File: src/rtl/uart_key_rx_pkg.sv
// Shared definitions for the keyboard UART receiver and the game controller
// that consumes its key codes.
package uart_key_rx_pkg;

  localparam int DEF_CLOCK_HZ   = 50_000_000;
  localparam int DEF_BAUD       = 9600;
  localparam int DEF_OVERSAMPLE = 16;

  localparam logic [7:0] KEY_SPACE = 8'd32;
  localparam logic [7:0] KEY_W     = 8'd119;
  localparam logic [7:0] KEY_S     = 8'd115;
  localparam logic [7:0] KEY_P     = 8'd112;
  localparam logic [7:0] KEY_L     = 8'd108;

  typedef enum logic [2:0] {
    ST_IDLE,
    ST_START,
    ST_DATA,
    ST_STOP,
    ST_BREAK
  } rx_state_t;

  // Two-out-of-three vote used to reject single-sample noise.
  function automatic logic maj3(input logic a, input logic b, input logic c);
    return (a & b) | (a & c) | (b & c);
  endfunction

endpackage

File: src/rtl/uart_key_rx_baud_tick_gen.sv
// Oversample tick divider: one-cycle tick every DIV clocks. Restart realigns
// the tick phase to the clock edge on which it is asserted.
module baud_tick_gen
  import uart_key_rx_pkg::*;
#(
  parameter int DIV = DEF_CLOCK_HZ / (DEF_BAUD * DEF_OVERSAMPLE)
) (
  input  logic clock,
  input  logic reset,
  input  logic restart,
  output logic tick
);

  localparam int              DIV_SAFE = (DIV > 1) ? DIV : 2;
  localparam int              CW       = $clog2(DIV_SAFE);
  localparam logic [CW-1:0]   LAST     = CW'(DIV_SAFE - 1);

  logic [CW-1:0] count;

  // Count 0..DIV-1 and emit a registered tick when the count rolls over.
  always_ff @(posedge clock) begin
    if (reset || restart) begin
      count <= '0;
      tick  <= 1'b0;
    end else if (count == LAST) begin
      count <= '0;
      tick  <= 1'b1;
    end else begin
      count <= count + 1'b1;
      tick  <= 1'b0;
    end
  end

endmodule

File: src/rtl/uart_key_rx.sv
// 8N1 UART receiver for keyboard key codes, with 3-sample majority voting
// at mid-bit and a break state that waits out a held-low line.
//
// state    | meaning
// ---------+-----------------------------------------------------------
// ST_IDLE  | line idle, waiting for a synchronized low
// ST_START | validating the start bit by mid-bit vote
// ST_DATA  | shifting in 8 data bits, LSB first
// ST_STOP  | voting the stop bit; emits received or frame_error
// ST_BREAK | line stuck low after a bad stop; wait one full high bit
module uart_key_rx
  import uart_key_rx_pkg::*;
#(
  parameter int CLOCK_HZ   = DEF_CLOCK_HZ,
  parameter int BAUD       = DEF_BAUD,
  parameter int OVERSAMPLE = DEF_OVERSAMPLE
) (
  input  logic       clock,
  input  logic       reset,
  input  logic       in,
  output logic       received,
  output logic [7:0] received_data,
  output logic       frame_error,
  output logic       busy
);

  localparam int            DIV    = CLOCK_HZ / (BAUD * OVERSAMPLE);
  localparam int            HALF   = OVERSAMPLE / 2;
  localparam int            TW     = $clog2(OVERSAMPLE);
  localparam logic [TW-1:0] S_EARLY = TW'(HALF - 1);
  localparam logic [TW-1:0] S_MID   = TW'(HALF);
  localparam logic [TW-1:0] S_LATE  = TW'(HALF + 1);
  localparam logic [TW-1:0] T_LAST  = TW'(OVERSAMPLE - 1);

  logic          sync_0;
  logic          sync_1;
  rx_state_t     state;
  logic [TW-1:0] tick_cnt;
  logic [TW-1:0] high_cnt;
  logic [2:0]    bit_idx;
  logic [7:0]    shift;
  logic          s_early;
  logic          s_mid;
  logic          tick;
  logic          restart;
  logic          vote;

  // Start-edge detection restarts the divider so ticks line up with the edge.
  assign restart = (state == ST_IDLE) && !sync_1;
  assign vote    = maj3(s_early, s_mid, sync_1);

  baud_tick_gen #(.DIV(DIV)) u_tick (
    .clock   (clock),
    .reset   (reset),
    .restart (restart),
    .tick    (tick)
  );

  // Two-flop synchronizer; idles high so reset does not look like a start bit.
  always_ff @(posedge clock) begin
    if (reset) begin
      sync_0 <= 1'b1;
      sync_1 <= 1'b1;
    end else begin
      sync_0 <= in;
      sync_1 <= sync_0;
    end
  end

  // Receive FSM with registered pulse outputs and busy.
  always_ff @(posedge clock) begin
    if (reset) begin
      state         <= ST_IDLE;
      tick_cnt      <= '0;
      high_cnt      <= '0;
      bit_idx       <= '0;
      shift         <= '0;
      s_early       <= 1'b0;
      s_mid         <= 1'b0;
      received      <= 1'b0;
      received_data <= 8'h00;
      frame_error   <= 1'b0;
      busy          <= 1'b0;
    end else begin
      received    <= 1'b0;
      frame_error <= 1'b0;
      case (state)
        ST_IDLE: begin
          tick_cnt <= '0;
          bit_idx  <= '0;
          if (!sync_1) begin
            state <= ST_START;
            busy  <= 1'b1;
          end
        end
        ST_START, ST_DATA, ST_STOP: begin
          if (tick) begin
            // tick_cnt is the phase within the current bit; it rolls over at
            // each bit boundary so every bit is sampled at the same mid-bit ticks.
            tick_cnt <= (tick_cnt == T_LAST) ? '0 : tick_cnt + 1'b1;
            if (tick_cnt == S_EARLY) s_early <= sync_1;
            if (tick_cnt == S_MID)   s_mid   <= sync_1;
            if (tick_cnt == S_LATE) begin
              if (state == ST_START) begin
                if (vote) begin
                  state <= ST_IDLE;
                  busy  <= 1'b0;
                end else begin
                  state <= ST_DATA;
                end
              end else if (state == ST_DATA) begin
                shift <= {vote, shift[7:1]};
                if (bit_idx == 3'd7) state <= ST_STOP;
                else                 bit_idx <= bit_idx + 1'b1;
              end else begin
                if (vote) begin
                  received      <= 1'b1;
                  received_data <= shift;
                  state         <= ST_IDLE;
                  busy          <= 1'b0;
                end else begin
                  frame_error <= 1'b1;
                  high_cnt    <= '0;
                  state       <= ST_BREAK;
                end
              end
            end
          end
        end
        ST_BREAK: begin
          if (tick) begin
            if (!sync_1) begin
              high_cnt <= '0;
            end else if (high_cnt == T_LAST) begin
              high_cnt <= '0;
              state    <= ST_IDLE;
              busy     <= 1'b0;
            end else begin
              high_cnt <= high_cnt + 1'b1;
            end
          end
        end
        default: begin
          state <= ST_IDLE;
          busy  <= 1'b0;
        end
      endcase
    end
  end

endmodule

File: config.mk
export PLATFORM = asap7
export DESIGN_NAME = uart_key_rx
export DESIGN_NICKNAME = d
export VERILOG_FILES = /design/src/rtl/uart_key_rx_pkg.sv /design/src/rtl/uart_key_rx_baud_tick_gen.sv /design/src/rtl/uart_key_rx.sv
export SDC_FILE = /design/constraint.sdc
export NUM_CORES = 1
export LEC_CHECK = 0
export ABC_AREA = 1
export CORE_MARGIN = 1
export CORE_UTILIZATION = 45
export CORNER = BC
export DETAILED_ROUTE_END_ITERATION = 10
export DONT_BUFFER_PORTS = 1
export PLACE_DENSITY = 0.58
export SLEW_MARGIN = 40
export SYNTH_ARGS = -nofsm -noshare
export SYNTH_HDL_FRONTEND = slang
export SYNTH_SLANG_ARGS = --single-unit
File: constraint.sdc
# times in ps, capacitances in fF
create_clock -name clock -period 220 [get_ports clock]
set_input_delay 44 -clock clock [delete_from_list [all_inputs] [get_ports clock]]
set_output_delay 44 -clock clock [all_outputs]
set_load 1 [all_outputs]
File: asap7_excerpts/config.mk
# From asap7/config.mk (excerpt)
# The design's config.mk overrides what is set with ?=.
export DONT_USE_CELLS          = *x1p*_ASAP7* *xp*_ASAP7*
export DONT_USE_CELLS          += SDF* ICG*
export PLACE_DENSITY ?= 0.60
export MIN_ROUTING_LAYER       ?= M2
export MIN_CLK_ROUTING_LAYER   ?= M4
export MAX_ROUTING_LAYER       ?= M7
File: asap7_excerpts/tech.lef
# From asap7/lef/asap7_tech_1x_201209.lef (excerpt)
LAYER M2
  TYPE ROUTING ;
  DIRECTION HORIZONTAL ;
  WIDTH 0.018 ;
  PITCH 0.045 0.036 ;
END M2
LAYER M3
  TYPE ROUTING ;
  DIRECTION VERTICAL ;
  PITCH 0.036 ;
  WIDTH 0.018 ;
END M3
LAYER M4
  TYPE ROUTING ;
  DIRECTION HORIZONTAL ;
  PITCH 0.048 ;
  WIDTH 0.024 ;
END M4
LAYER M5
  TYPE ROUTING ;
  DIRECTION VERTICAL ;
  PITCH 0.048 ;
  WIDTH 0.024 ;
END M5
LAYER M6
  TYPE ROUTING ;
  DIRECTION HORIZONTAL ;
  PITCH 0.064 ;
  WIDTH 0.032 ;
END M6
LAYER M7
  TYPE ROUTING ;
  DIRECTION VERTICAL ;
  PITCH 0.064 ;
  WIDTH 0.032 ;
  TYPE ROUTING ;
  DIRECTION VERTICAL ;
END M7
# From asap7/lef/asap7sc7p5t_28_R_1x_220121a.lef (excerpt)
SITE asap7sc7p5t
  CLASS CORE ;
  SIZE 0.054 BY 0.270 ;
END asap7sc7p5t
File: asap7_excerpts/setRC.tcl
# From asap7/setRC.tcl (excerpt)
# Resistance in kohm and capacitance in fF, per um of wire. Final timing uses extracted values instead.
set_layer_rc -layer M2 -resistance 4.62311E-02 -capacitance 1.84542E-01
set_layer_rc -layer M3 -resistance 3.63251E-02 -capacitance 1.53955E-01
set_layer_rc -layer M4 -resistance 2.03083E-02 -capacitance 1.89434E-01
set_layer_rc -layer M5 -resistance 1.93005E-02 -capacitance 1.71593E-01
set_layer_rc -layer M6 -resistance 1.18619E-02 -capacitance 1.76146E-01
set_layer_rc -layer M7 -resistance 1.25311E-02 -capacitance 1.47030E-01
set_wire_rc -signal -resistance 3.23151E-02 -capacitance 1.73323E-01
set_wire_rc -clock -resistance 5.13971E-02 -capacitance 1.44549E-01
File: asap7_excerpts/cells.lib
/* An excerpt, not the whole library; the values are those that the flow read. It holds, for a
   selection of cell families, the type with the most instances after synthesis. Some cells of the
   worst setup path after layout are included. Delay tables are given for some arcs of that path.
   Units and nominal conditions, the same in each file, are given once. Everything else is left out.
   */
/* asap7/lib/NLDM/asap7sc7p5t_INVBUF_RVT_FF_nldm_220122.lib.gz */
library (asap7sc7p5t_INVBUF_RVT_FF_nldm_211120) {
  delay_model : table_lookup;
  capacitive_load_unit (1,ff);
  leakage_power_unit : "1pW";
  time_unit : "1ps";
  voltage_unit : "1V";
  nom_temperature : 0;
  nom_voltage : 0.77;
  operating_conditions (PVT_0P77V_0C) {
    process : 1;
    temperature : 0;
    voltage : 0.77;
  }
  cell (INVx1_ASAP7_75t_R) {
    area : 0.04374;
    leakage_power () {
      value : 32.6162;
    }
    pin (Y) {
      direction : output;
      function : "!A";
      max_capacitance : 46.08;
    }
    pin (A) {
      direction : input;
      capacitance : 0.683716;
    }
  }
}
/* asap7/lib/NLDM/asap7sc7p5t_OA_RVT_FF_nldm_211120.lib.gz */
library (asap7sc7p5t_OA_RVT_FF_nldm_211120) {
  cell (OA21x2_ASAP7_75t_R) {
    area : 0.10206;
    leakage_power () {
      value : 118.393;
    }
    pin (Y) {
      direction : output;
      function : "(A1 * B) + (A2 * B)";
      max_capacitance : 92.16;
    }
    pin (A1) {
      direction : input;
      capacitance : 0.618357;
    }
    pin (A2) {
      direction : input;
      capacitance : 0.64849;
    }
    pin (B) {
      direction : input;
      capacitance : 0.636321;
    }
  }
}
/* asap7/lib/NLDM/asap7sc7p5t_SIMPLE_RVT_FF_nldm_211120.lib.gz */
library (asap7sc7p5t_SIMPLE_RVT_FF_nldm_250407) {
  lu_table_template (delay_template_7x7) {
    variable_1 : input_net_transition;
    variable_2 : total_output_net_capacitance;
  }
  cell (NAND2x1_ASAP7_75t_R) {
    area : 0.08748;
    cell_leakage_power : 73.0228;
    leakage_power () {
      value : 73.0228;
    }
    pin (Y) {
      direction : output;
      function : "(!A) + (!B)";
      max_capacitance : 46.08;
      timing () {
        related_pin : "B";
        timing_sense : negative_unate;
        timing_type : combinational;
        cell_fall (delay_template_7x7) {
          index_1 ("5, 10, 20, 40, 80, 160, 320");
          index_2 ("0.72, 1.44, 2.88, 5.76, 11.52, 23.04, 46.08");
          values ( \
            "5.07962, 6.60964, 9.56679, 15.401, 26.994, 50.1675, 96.4414", \
            "6.2146, 8.04685, 11.0664, 16.9149, 28.5445, 51.6913, 98.0291", \
            "7.52647, 9.95867, 13.8238, 19.9753, 31.6101, 54.7895, 101.113", \
            "9.01385, 12.2779, 17.3905, 25.3686, 37.7962, 60.9974, 107.375", \
            "10.4924, 14.7092, 21.5665, 32.2384, 48.427, 73.4517, 119.847", \
            "11.2839, 16.9624, 26.0131, 40.2937, 61.8858, 94.5008, 144.766", \
            "10.0819, 17.6799, 29.8127, 48.5209, 77.6413, 121.129, 186.739" \
          );
        }
      }
    }
    pin (A) {
      direction : input;
      capacitance : 1.07898;
    }
    pin (B) {
      direction : input;
      capacitance : 1.08055;
    }
  }
  cell (NOR2x1_ASAP7_75t_R) {
    area : 0.08748;
    cell_leakage_power : 45.8729;
    leakage_power () {
      value : 45.8729;
    }
    pin (Y) {
      direction : output;
      function : "(!A * !B)";
      max_capacitance : 46.08;
    }
    pin (A) {
      direction : input;
      capacitance : 1.08944;
    }
    pin (B) {
      direction : input;
      capacitance : 1.10419;
    }
  }
}
/* asap7/lib/NLDM/asap7sc7p5t_SEQ_RVT_FF_nldm_220123.lib */
library (asap7sc7p5t_SEQ_RVT_FF_nldm_220123) {
  lu_table_template (delay_template_7x7) {
    variable_1 : input_net_transition;
    variable_2 : total_output_net_capacitance;
  }
  cell (DFFHQNx1_ASAP7_75t_R) {
    area : 0.2916;
    leakage_power () {
      value : 150.698;
    }
    pin (QN) {
      direction : output;
      function : "IQN";
      max_capacitance : 46.08;
      timing () {
        related_pin : "CLK";
        timing_sense : non_unate;
        timing_type : rising_edge;
        cell_fall (delay_template_7x7) {
          index_1 ("5, 10, 20, 40, 80, 160, 320");
          index_2 ("0.72, 1.44, 2.88, 5.76, 11.52, 23.04, 46.08");
          values ( \
            "32.221, 35.789, 41.5655, 50.4255, 65.2031, 92.4605, 145.878", \
            "33.746, 37.3171, 43.095, 51.954, 66.7169, 93.9906, 147.409", \
            "36.461, 40.0331, 45.8049, 54.6668, 69.46, 96.7046, 150.123", \
            "40.3932, 43.9543, 49.7248, 58.5865, 73.3693, 100.627, 154.045", \
            "45.564, 49.1282, 54.8955, 63.7651, 78.5317, 105.809, 159.231", \
            "52.3004, 55.8437, 61.6145, 70.4879, 85.2735, 112.537, 165.966", \
            "60.604, 64.1543, 69.9242, 78.7897, 93.5819, 120.861, 174.31" \
          );
        }
      }
    }
    pin (CLK) {
      direction : input;
      capacitance : 0.52201;
    }
    pin (D) {
      direction : input;
      capacitance : 0.62135;
    }
    ff (IQN,IQNN) {
      clocked_on : "CLK";
      next_state : "!D";
    }
  }
}
After elaboration in Yosys (flattened, before gate mapping)
Index checks and enable logic that the tools add are counted.

Bits in registers: 47. Input port bits: 3. Output and inout bits: 11. Word-level logic and storage cells: 114.

$add $sub $neg: 4. Eq/ne operators: 24. Mux-type cells: 43. Bitwise gates (word level): 10. Reduce and logical (&&, ||, !) cells: 18.

Operator list (number): $mux 3 (15); $mux 4 (10); $reduce_and 7->1 (3); $ne 2x2->1 const B (9); $eq 4x4->1 const B (4); $pmux 4 s2 (2); $mux 1 (12); $reduce_and 6->1 (2); $add 9x1->9 const B (1); $eq 9x9->1 const B (1); $pmux 3 s3 (1); $add 4x1->4 const B (2); $eq 3x2->1 const B (2); $eq 3x3->1 const B (2); $pmux 3 s2 (1); $reduce_and 3->1 (2); $reduce_or 6->1 (1); $not 1->1 (5); $reduce_and 5->1 (1); $eq 4x3->1 const B (1); $ne 2x1->1 const B (2); $ne 4x4->1 const B (1); $reduce_bool 2->1 (2); $add 3x1->3 const B (1); other kinds (13) (16).

Depth between registers and ports, before layout
Depth in word-level cells: 9. Mapped depth: 8. Gate-level depth less buffers: 8.

Cells and area by module
Synthesis repeated with hierarchy kept, for this count alone.

Cells, all modules: 298. Area, all modules: 38.010 um^2.

Modules (own cells, without submodules): uart_key_rx (instances 1, cells an instance 243, area each 30.560 um^2, seq. area each 10.789 um^2); baud_tick_gen (instances 1, cells an instance 55, area each 7.450 um^2, seq. area each 2.916 um^2).

Worst setup path after synthesis
No wires, ideal clock.

Kind: reg2reg. Start: register state[2]. End: register u_tick.count[7]. Library setup time: 15.4 ps. Data arrival time: 176.7 ps. Data required time: 204.6 ps. Setup slack: 27.9 ps. Cell stages (with the launch flop): 8. Buffers on the path: 0. Period minus slack after synthesis: 192.1 ps. Path through: DFFHQNx1 > NAND2x2 > NOR2x1 > NAND2x1 > AND2x2 > OAI21x1 > AO21x1 > NOR2x1.

Word-level cells in the longest chain between the ends: 4.

Ends and longest elaborated chain: start, declared (RTL line uart_key_rx.sv:37) `rx_state_t state;`; start signal, assigned (RTL line uart_key_rx.sv:73) `state <= ST_IDLE;`; start signal, assigned (RTL line uart_key_rx.sv:92) `state <= ST_START;`; start signal, assigned (RTL line uart_key_rx.sv:106) `state <= ST_IDLE;`; $logic_not 3->1 (RTL line uart_key_rx.sv:49) `assign restart = (state == ST_IDLE) && !sync_1;`; $logic_and 1x1->1 (RTL line uart_key_rx.sv:49); $logic_or 1x1->1 (RTL line uart_key_rx_baud_tick_gen.sv:22) `if (reset || restart) begin`; $reduce_or 2->1 (no line); end signal, assigned (RTL line uart_key_rx_baud_tick_gen.sv:29) `count <= count + 1'b1;`; end, declared (RTL line uart_key_rx_baud_tick_gen.sv:18) `logic [CW-1:0] count;`.

No other way between the ends. A chain may end at the register's enable or synchronous reset.

Worst setup path in the final report
Start: register state[2]. End: register state[1].

Word-level cells in the longest chain between the ends: 6. Elaborated cells between the ends (all ways): 19. Those cells by class: eq/ne: 11; mux: 5; reduce/logical: 3.

Ends and longest elaborated chain: $eq 3x2->1 (RTL line uart_key_rx.sv:87, uart_key_rx.sv:111); $mux 3 (RTL line uart_key_rx.sv:111) `end else if (state == ST_DATA) begin`; $mux 3 (RTL line uart_key_rx.sv:104) `if (state == ST_START) begin`; $mux 3 (RTL line uart_key_rx.sv:103) `if (tick_cnt == S_LATE) begin`; $mux 3 (RTL line uart_key_rx.sv:97) `if (tick) begin`; $pmux 3 s3 (RTL line uart_key_rx.sv:87) `case (state)`.

Parallel ways exist; a longest one is shown, timed or not. The select of a mux whose other input is x is not followed.

The excerpt's cells in the synthesized netlist
Cells by type: DFFHQNx1 (number 47, area of all instances 13.705 um^2); INVx1 (number 45, area of all instances 1.968 um^2); OA21x2 (number 30, area of all instances 3.062 um^2); NOR2x1 (number 28, area of all instances 2.449 um^2); NAND2x1 (number 24, area of all instances 2.100 um^2); other types (22) (number 109, area of all instances 12.028 um^2); total (number 283, area of all instances 35.313 um^2).

Worst setup path after layout, arc by arc
Loads are pin plus wire capacitance. Wire resistance can move a delay away from a plain table lookup.

Kind: reg2reg. Clock arrival at the launching flip-flop: 42.4 ps.

Arcs: DFFHQNx1 (pins CLK to QN, edge in and out rise to fall, input wire delay 0.0 ps, slew at the input 35.2 ps, load 8.88 fF, cell delay 65.3 ps, arrival at the output 107.7 ps); NAND2x2 (pins A to Y, edge in and out fall to rise, input wire delay 0.7 ps, slew at the input 55.6 ps, load 4.80 fF, cell delay 26.0 ps, arrival at the output 134.4 ps); NOR2x1 (pins B to Y, edge in and out rise to fall, input wire delay 0.6 ps, slew at the input 30.3 ps, load 4.26 fF, cell delay 21.4 ps, arrival at the output 156.5 ps); NAND2x1 (pins B to Y, edge in and out fall to rise, input wire delay 0.3 ps, slew at the input 34.0 ps, load 3.03 fF, cell delay 21.4 ps, arrival at the output 178.2 ps); OAI21x1 (pins B to Y, edge in and out rise to fall, input wire delay 0.4 ps, slew at the input 26.5 ps, load 6.04 fF, cell delay 23.4 ps, arrival at the output 202.0 ps); NOR2x2 (pins A to Y, edge in and out fall to rise, input wire delay 0.5 ps, slew at the input 34.3 ps, load 3.47 fF, cell delay 14.8 ps, arrival at the output 217.3 ps); NAND2x1 (pins B to Y, edge in and out rise to fall, input wire delay 0.1 ps, slew at the input 17.7 ps, load 1.23 fF, cell delay 8.8 ps, arrival at the output 226.3 ps); AOI21x1 (pins A2 to Y, edge in and out fall to rise, input wire delay 0.1 ps, slew at the input 11.2 ps, load 0.66 fF, cell delay 8.8 ps, arrival at the output 235.2 ps).

Data arrival time: 235.2 ps. Data required time: 252.3 ps. Setup slack: 17.0 ps.

==> key figures <==
Run status
  – Status: finished, final reports clean

Synth
  – Adder-cell area share of the yosys netlist: 0.00372
  – Mapped Nets: 286
  – Async SR Flop Fraction: 0
  – Synth Instances: between 200 and 300
  – Netlist cell types: 27
  – Post-synthesis xor/xnor area fraction: 0.0182
  – Cell Area, Synth: around 35 µm²
  – Post-synth top cells: DFFHQNx1 (47), INVx1 (45), OA21x2 (30)
  – Ys flop type: DFFHQNx1
  – Synthesized area per cell: 0.125 µm²
  – Yosys top cell area share: 0.388
  – Synth area leaders: DFFHQNx1 (39%), OA21x2 (8.7%), AOI21x1 (6.9%), NOR2x1 (6.9%), NAND2x1 (5.9%)
  – Synth area leader: DFFHQNx1
  – Yosys warnings: 1
  – Simple-gate portion of the synthesized area: 0.265
  – Most frequent cell after synthesis: DFFHQNx1
  – Compound-gate portion of the synthesized area: 0.250
  – Synthesized flop and latch total: 47
  – Sequential-to-total area share from yosys stat: 0.388
  – Main combinational cell family by area after synthesis: simple AND/OR/NAND/NOR gates

Power
  – Static Leak: roughly 24 nW
  – IR drop worst, VDD: between 5000 and 6000 µV
  – Reg power frac: 0.407
  – Final total power: between 800 and 900 µW
  – Power Dens Cells: 23100 mW/mm²
  – Switch Pwr: 310 µW
  – Sw frac: 0.346
  – Comb pwr share: 0.282
  – Internal: slightly below 600 µW
  – Clock share of power: 0.311

Worst setup path
  – Critical path's top delay family: simple AND/OR/NAND/NOR gates
  – Crit-path max FO: 5
  – Crit Path Category: register to register
  – Slowest stage delay, CP: between 60 and 70 ps
  – CP arrival: 235 ps
  – Critical-path top delay cell: DFFHQNx1
  – Cell mode on critical path: NAND2x1
  – Critical Path End Type: register
  – CP cell instances: NAND2x2, NOR2x1, NAND2x1, OAI21x1, NOR2x2, NAND2x1, AOI21x1
  – WP data required: ~250 ps
  – CP startpoint kind: register
  – CP bufs+invs: 0

Clock network
  – Worst-path clk slew: 35 ps
  – Max Buffers Root-to-Sink: 2
  – Clock Tree Root: BUFx2
  – CTS H-tree depth: 2
  – CTS buffer count: 5
  – Setup bufs post-CTS: 0
  – Post-cts sizing count: 0
  – Hold-fix buffers, CTS: 2
  – Clock latency on the worst-skew pair: between 40 and 50 ps
  – Clock Sinks: 47
  – CTS tree: built

GRT
  – Tot GR Track Use: 0.0553
  – GR Layer Usage M3: 0.108
  – M4 GRT Util: 0.0171
  – Largest net degree at the start of global routing: 26
  – Busiest grt layer: M2
  – Number of global-route vias before repair: roughly 2000
  – Grt ovf: 0
  – GR Layer Usage M2: 0.130
  – First-pass GRT wire length: ~870 µm

Die
  – Die H: 10.9 µm
  – IO Pins: 14
  – Die ar.: between 100 and 150 µm²
  – Chip Width: roughly 11 µm
  – Initial Util: 0.464
  – # rows: 32
  – CORE AREA: about 76 µm²

STA
  – Final setup vio count: 0
  – RSZ-0062 raised after global routing: false
  – Clock skew: between 4 and 5 ps
  – Fin. max-slew vios: 0
  – Worst-margin pin slew: roughly 64 ps
  – Final period util: 0.923
  – Min Tclk post-route: 203 ps
  – Max frequency: between 4 and 5 GHz
  – Setup_tns: 0 ps
  – Final hold vios: 0
  – Worst slew margin: 0.800

Min path
  – HP Class: primary input to register

Finish
  – Area grow syn2layout: 9.62%
  – Finished Layout Cells: between 300 and 400
  – Multi-input gate area: 18.9 µm²
  – Fraction of layout cells with a size suffix above 1: 0.253
  – # nets final: ~300
  – Filler cells: 401
  – FF/Latch Area: about 14 µm²
  – Antenna diodes: 0

Placed design
  – Global placement routability congestion: ~0.55
  – DPL Wire Length: ~390 µm
  – Placed cells: 346
  – # port buffers: 0

Run
  – Max-cap violations: 0

Detailed routing
  – Total wire length: around 510 µm
  – DR iter-0 viols: 43
  – Routed Antenna Nets: 0
  – Vias per Instance: approximately 6.0
  – Drt drc: 0
  – Detailed Routing Iterations Pass 1: 2
  – Routed via count: approximately 2100
  – Wirelength per Cell: 1.43 µm
-- final cells by class --
cell class | count | share of cell area
clock buffer | 7 | 0.0320
sequential | 47 | 0.354
clock inverter | 1 | 0.00301
timing repair buffer | 7 | 0.0147
tap | 64 | 0.0482
inverter | 49 | 0.0588
multi-input combinational | 182 | 0.489
-- path summary, 6_finish.rpt --
| path | from | to | slack [ps] | cells after the start |
|---|---|---|---|---|
| hold reg to reg | sync_0 | sync_1 | 34 | 1 |
| hold / removal | reset | s_early | 3 | 2 |
| setup reg to reg | state[2] | state[1] | 17 | 7 |
| setup / recovery | state[2] | state[1] | 17 | 7 |
-- routing by layer --
metal  vias up  routed length (µm)
M2        1162                 245
M3          39                 235
M4           9                  22
M7           -                   0
M5           0                   9
M6           0                   0
M1         927                   -
-- placed cells by master (no fill, tap or decap), drive strengths merged, types with 2 or more instances in the layout --
cell    count
AND2        7
AND3       17
AND4        3
AO21       11
AOI21      21
BUF        14
DFFHQN     47
INV        50
NAND2      27
NAND3       2
NOR2       32
NOR3        4
OA21       30
OA211       2
OAI21      18
OR2         2
XOR2        4
-- flip-flops by register name, summed over array words and instances, names as in the netlist --
name           flops
frame_error        1
u_tick.count       9
shift              8
high_cnt           4
s_early            1
u_tick.tick        1
s_mid              1
bit_idx            3
tick_cnt           4
sync_0             1
received           1
busy               1
received_data      8
sync_1             1
state              3
-- stage by stage --
stage          worst slack (ps)  instance area, µm²  hold slack [ps]  utilization
2_1_floorplan              27.9                35.3             30.4            -
3_3_place_gp               23.8                37.1             30.7        0.488
3_5_place_dp               21.5                37.1             31.5        0.488
4_1_cts                    20.0                38.6             1.05        0.508
5_1_grt                    11.3                38.7            0.254        0.509
6_report                   17.0                38.7             2.61        0.509
-- power by group through the flow --
stage	Combinational (mW)	Sequential, mW	Clock [mW]
5_1_grt	0.264	0.366	0.291
3_3_place_gp	0.250	0.377	0
6_report	0.253	0.364	0.279
3_5_place_dp	0.250	0.377	0
4_1_cts	0.253	0.365	0.281
2_1_floorplan	0.232	0.375	0
-- kinds of logic (layout without fill, tap and decap cells) --
family                   after synthesis  in the layout
flip-flops                            47             47
XOR/XNOR                               4              4
AND/OR/NAND/NOR                       95             95
buffers and inverters                 54             64
AO/OA/AOI/OAI                         82             82
adder cells (fa/ha/maj)                1              1
Note: power is estimated with default switching activity, not from simulation.
